**config.mk**
```make
export PLATFORM = asap7
export DESIGN_NAME = demux_rr_sched
export DESIGN_NICKNAME = d
export VERILOG_FILES = /design/src/rtl/demux_rr_sched.sv
export SDC_FILE = /design/constraint.sdc
export NUM_CORES = 1
export LEC_CHECK = 0
export BUFFER_PORTS_ARGS = -buffer_cell BUFx4_ASAP7_75t_R
export CAP_MARGIN = 40
export CORE_AREA = 0.8 0.8 4.9 5.1
export CORNER = BC
export DETAILED_ROUTE_END_ITERATION = 10
export DIE_AREA = 0 0 5.7 5.9
export PLACE_DENSITY_LB_ADDON = 0.25
export SLEW_MARGIN = 10
export SYNTH_ARGS = -nofsm -noshare
export SYNTH_HDL_FRONTEND = slang
export SYNTH_SLANG_ARGS = --single-unit
```
**constraint.sdc**
```tcl
# times in ps, capacitances in fF
create_clock -name clk -period 120 [get_ports clk]
set_input_delay 12 -clock clk [delete_from_list [all_inputs] [get_ports clk]]
set_output_delay 12 -clock clk [all_outputs]
set_load 3 [all_outputs]
```
**src/rtl/demux_rr_sched.sv**
```systemverilog
// ----------------------------------------------------------------------------
// demux_rr_sched
//
// Purpose:
//   Round-robin 1-to-4 demultiplexer for a single-bit valid/ready stream.
//   One incoming bit is held at a time and offered to one destination lane,
//   selected by a rotating pointer. Each delivery advances the pointer to the
//   next lane (3 wraps to 0). While a bit is being delivered, a new bit can be
//   accepted on the same cycle, so the stream runs at one bit per cycle when
//   the selected destination is ready.
//
// Optional feature (macro DEMUX_SKIP_EN):
//   When defined, a destination that leaves the held bit undelivered for
//   MAX_WAIT consecutive cycles is skipped. The pointer moves to the next lane,
//   the held bit is kept and offered there, and 'skip' pulses for one cycle.
//   When undefined, the block waits on the selected lane indefinitely and
//   'skip' is tied low.
//
// Parameters:
//   MAX_WAIT   stalled cycles on one lane before a skip (1..15)
//
// Ports:
//   clk        clock, all state updates on the rising edge
//   rst        asynchronous active-high reset
//   in_valid   source presents a data bit
//   in_data    source data bit
//   in_ready   block accepts in_data this cycle
//   out_ready  per-destination ready, bit i belongs to lane i
//   out_valid  per-destination valid, at most one bit high
//   out_data   per-destination data bit, zero on non-selected lanes
//   sel        currently selected destination index
//   skip       one-cycle pulse when a lane is skipped on timeout
// ----------------------------------------------------------------------------
module demux_rr_sched #(
    parameter int MAX_WAIT = 8
) (
    input  logic       clk,
    input  logic       rst,
    input  logic       in_valid,
    input  logic       in_data,
    output logic       in_ready,
    input  logic [3:0] out_ready,
    output logic [3:0] out_valid,
    output logic [3:0] out_data,
    output logic [1:0] sel,
    output logic       skip
);

    if (MAX_WAIT < 1 || MAX_WAIT > 15) begin : g_max_wait_range
        $error("demux_rr_sched: MAX_WAIT must be in the range 1..15");
    end

    typedef enum logic {
        IDLE = 1'b0,
        HOLD = 1'b1
    } state_t;

    state_t     state_q, state_d;
    logic [1:0] sel_q,   sel_d;
    logic       hold_q,  hold_d;

    logic       sel_ready;

    // Only the currently selected lane's ready matters; the others are
    // deliberately ignored.
    assign sel_ready = out_ready[sel_q];

`ifdef DEMUX_SKIP_EN
    localparam logic [3:0] WAIT_LAST = 4'(MAX_WAIT - 1);

    logic [3:0] wait_q, wait_d;
    logic       skip_q, skip_d;
`endif

    // ------------------------------------------------------------------
    // State registers
    // ------------------------------------------------------------------
    always_ff @(posedge clk or posedge rst) begin
        if (rst) begin
            state_q <= IDLE;
            sel_q   <= 2'd0;
            hold_q  <= 1'b0;
`ifdef DEMUX_SKIP_EN
            wait_q  <= 4'd0;
            skip_q  <= 1'b0;
`endif
        end else begin
            state_q <= state_d;
            sel_q   <= sel_d;
            hold_q  <= hold_d;
`ifdef DEMUX_SKIP_EN
            wait_q  <= wait_d;
            skip_q  <= skip_d;
`endif
        end
    end

    // ------------------------------------------------------------------
    // Next-state logic
    // ------------------------------------------------------------------
    always_comb begin
        state_d = state_q;
        sel_d   = sel_q;
        hold_d  = hold_q;
`ifdef DEMUX_SKIP_EN
        wait_d  = wait_q;
        skip_d  = 1'b0;
`endif

        case (state_q)
            IDLE: begin
                // Accepting into an empty holder does not move the pointer.
                if (in_valid) begin
                    hold_d  = in_data;
                    state_d = HOLD;
                end
`ifdef DEMUX_SKIP_EN
                wait_d = 4'd0;
`endif
            end

            HOLD: begin
                if (sel_ready) begin
                    // Delivery: rotate to the next lane. A bit arriving on
                    // the same edge refills the holder so no bubble appears.
                    sel_d = sel_q + 2'd1;
                    if (in_valid) begin
                        hold_d = in_data;
                    end else begin
                        state_d = IDLE;
                    end
`ifdef DEMUX_SKIP_EN
                    wait_d = 4'd0;
`endif
                end else begin
`ifdef DEMUX_SKIP_EN
                    // Stalled lane: after MAX_WAIT stalled cycles, offer the
                    // same held bit to the next lane instead.
                    if (wait_q == WAIT_LAST) begin
                        sel_d  = sel_q + 2'd1;
                        wait_d = 4'd0;
                        skip_d = 1'b1;
                    end else begin
                        wait_d = wait_q + 4'd1;
                    end
`endif
                end
            end

            default: begin
                state_d = IDLE;
            end
        endcase
    end

    // ------------------------------------------------------------------
    // Outputs, decoded from the registered state so that an asynchronous
    // reset clears them immediately.
    // ------------------------------------------------------------------
    always_comb begin
        out_valid = 4'b0000;
        if (state_q == HOLD) begin
            out_valid[sel_q] = 1'b1;
        end
    end

    assign out_data = out_valid & {4{hold_q}};
    assign in_ready = (state_q == IDLE) || sel_ready;
    assign sel      = sel_q;

`ifdef DEMUX_SKIP_EN
    assign skip = skip_q;
`else
    assign skip = 1'b0;
`endif

endmodule

```
==> flow_summary.ini <==
[run_status]
status = finished, violations left
failed_checks = negative setup slack

[grt]
overflow = 0
grt_pass1_vias = 560
grtUsageTotal_pct = 5.39
grt_max_degree = 7
grt_pass1_wl_um = 222

[clocking]
clk_pin_slew_ps = 8
clock-root-buffer = BUFx2
cts.sinks = 4
numCtsBuffers = 3
clk_path_buf_depth = 2
clkLatencyLatePin_ps = 25
cts_tree = built
h-tree-depth = 1

[synthesis]
avgSynthCellArea_um2 = 0.118
yosysTopAreaCell = DFFASRHQNx1
synth_fa_ha_area_share_pct = 0
synth-simple-area-share_pct = 30.3
synth_comb_area_leader = simple AND/OR/NAND/NOR gates
synth_cells = 44
ys_ff_latch = 4
synth-seq-area-share_pct = 29.1
yosys_warnings = 1
synth-xor-area-share_pct = 3.36
synth_compound_area_share_pct = 19.6
yosys.area.top_type_share_pct = 29.1
synth_area_um2 = 5.21
synth.distinct_cells = 23
netlist_top_cells_area = DFFASRHQNx1 29%, AND3x1 8.4%, NOR2x1 6.7%

[pwr]
ir_drop_uv = 16300
powerDensity_mw_per_mm2 = 84700
power.leakage_uw = 0.00616
power_uw = 836

[finish]
layout.nets = 91
drive_gt1_share_pct = 61.7
area_growth_pct = 89.6
fill_cells = 93
diodes = 0

[die]
io_pins = 20
die_area_um2 = 33.6
coreArea_um2 = 16.4
placementRows = 15
start_util_pct = 31.7
die_x_um = 5.70
die_h_um = 5.90

[place]
dp_slack_ps = -23.4
gp_congestion = 0.469
hpwlAfterDp_um = 95.3
io_buffers = 18

[hold_path]
hold_path_class = in -> async

[job]
cap_viol_max_count = 0

[timing]
finalHoldViolCount = 0
fmax_mhz = 6270
finalSetupViolCount = 15
clock_skew_ps = 0.975
fin_crit_sh_pct = 133
post-route-min-period_ps = 159
setup_slack_ps = -39.5
timing.slew.headroom_pct = 86.9
rsz0062_at_grt = yes
worst_pin_slew_ps = 41.9
drv_slew = 0

[routing]
drt_iter0_markers = 8
drc = 0
via_per_inst = 4.76
via_count = 528
wl_um = 130
drt-pass1-iter-count = 2
wl_per_cell_um = 1.17
postRouteAntennaNets = 0

[setup_path]
worstPathRequired_ps = 108
start_kind = flop
cp_data_arrival_time_ps = 147
critical_path_class = reg -> out
cp-end-kind = output pin
cp_max_fo = 5
[logic make-up (layout without fill, tap and decap cells)]
family | count (synthesis) | after routing
AO/OA/AOI/OAI | 8 | 8
XOR/XNOR | 1 | 1
buffers and inverters | 12 | 46
flip-flops | 4 | 4
other | 2 | 5
AND/OR/NAND/NOR | 17 | 17
[cell usage in the layout (no fill, tap or decap), drive strengths merged]
| master | count |
|---|---|
| OA22 | 1 |
| OR4 | 1 |
| AND3 | 5 |
| DFFASRHQN | 4 |
| AO221 | 1 |
| OA21 | 1 |
| OR2 | 1 |
| TIEHI | 4 |
| OAI21 | 1 |
| AOI21 | 1 |
| AOI22 | 2 |
| NOR2 | 4 |
| TIELO | 1 |
| XNOR2 | 1 |
| OR3 | 1 |
| NAND2 | 2 |
| AO21 | 1 |
| INV | 8 |
| BUF | 38 |
| AND2 | 3 |
[registers in the layout, summed over array words and instances, names as in the netlist]
name and count:
sel 2, hold_q 1, state_q 1
[per-stage QoR]
stage / hold WS [ps] / TNS (ps) / instances / util [%] / area, µm²
6_report: 6.24 / -448 / 111 / 60.2 / 9.87
3_3_place_gp: 26.8 / -204 / 99 / 50.8 / 8.34
3_5_place_dp: 26.8 / -213 / 99 / 50.8 / 8.34
5_1_grt: 5.40 / -510 / 111 / 60.2 / 9.87
2_1_floorplan: 7.26 / -41.1 / 47 / - / 5.37
4_1_cts: 5.79 / -427 / 110 / 58.9 / 9.67
[layer usage]
metal / track usage [%] / wire [µm] / vias to the layer above
M1: - / - / 207
M4: 1.97 / 6 / 13
M7: 0 / 0 / -
M3: 11.9 / 67 / 32
M5: 4.20 / 10 / 0
M6: 0 / 0 / 0
M2: 8.37 / 45 / 276
[where the power goes]
group	internal (µW)	switching, µW
Sequential	89.8	26.9
Combinational	378	288
Clock	32.9	20.9
Total	501	335
[cell type report]
cell class	instances	area [µm²]	area share, %
Clock buffer	3	0.219	2.22
Inverter	8	0.452	4.58
Multi-Input combinational cell	26	2.77	28.1
Sequential cell	4	1.52	15.4
Tap cell	30	0.875	8.86
Tie cell	5	0.219	2.22
Timing Repair Buffer	35	3.82	38.7
[final timing paths]
check,startpoint,end,slack (ps),depth (start not counted)
max in group asynchronous,rst,state_q,104,3
min,rst,sel[1],6,3
max,state_q,out_valid[3],-39,4
min reg2reg,hold_q,hold_q,55,2
max reg2reg,sel[0],sel[0],-35,6
min in group clk,in_data,hold_q,7,3
[synthesized netlist by cell type, drive strengths merged]
cell / n
OR3: 1
NAND2: 2
BUF: 4
AOI22: 2
OA21: 1
AO221: 1
TIELO: 1
NOR2: 4
OR4: 1
DFFASRHQN: 4
OA22: 1
AOI21: 1
AND3: 5
XNOR2: 1
AO21: 1
OR2: 1
OAI21: 1
AND2: 3
INV: 8
TIEHI: 1
[critical path, cell delays in order (launching register included)]
cell	delay, ps
DFFASRHQNx1	55
BUFx3	22
OR3x2	25
INVx2	7
BUFx6f	12
[timing repair]
action                                  4_1_cts  5_1_grt
hold endpoints to repair                      4        0
pin swaps                                     9        1
endpoints found under the setup margin       15       15
resized for setup                            19        2
setup buffers                                 7        1
hold buffers                                  1        0
Power figures use the tool's default switching activity.
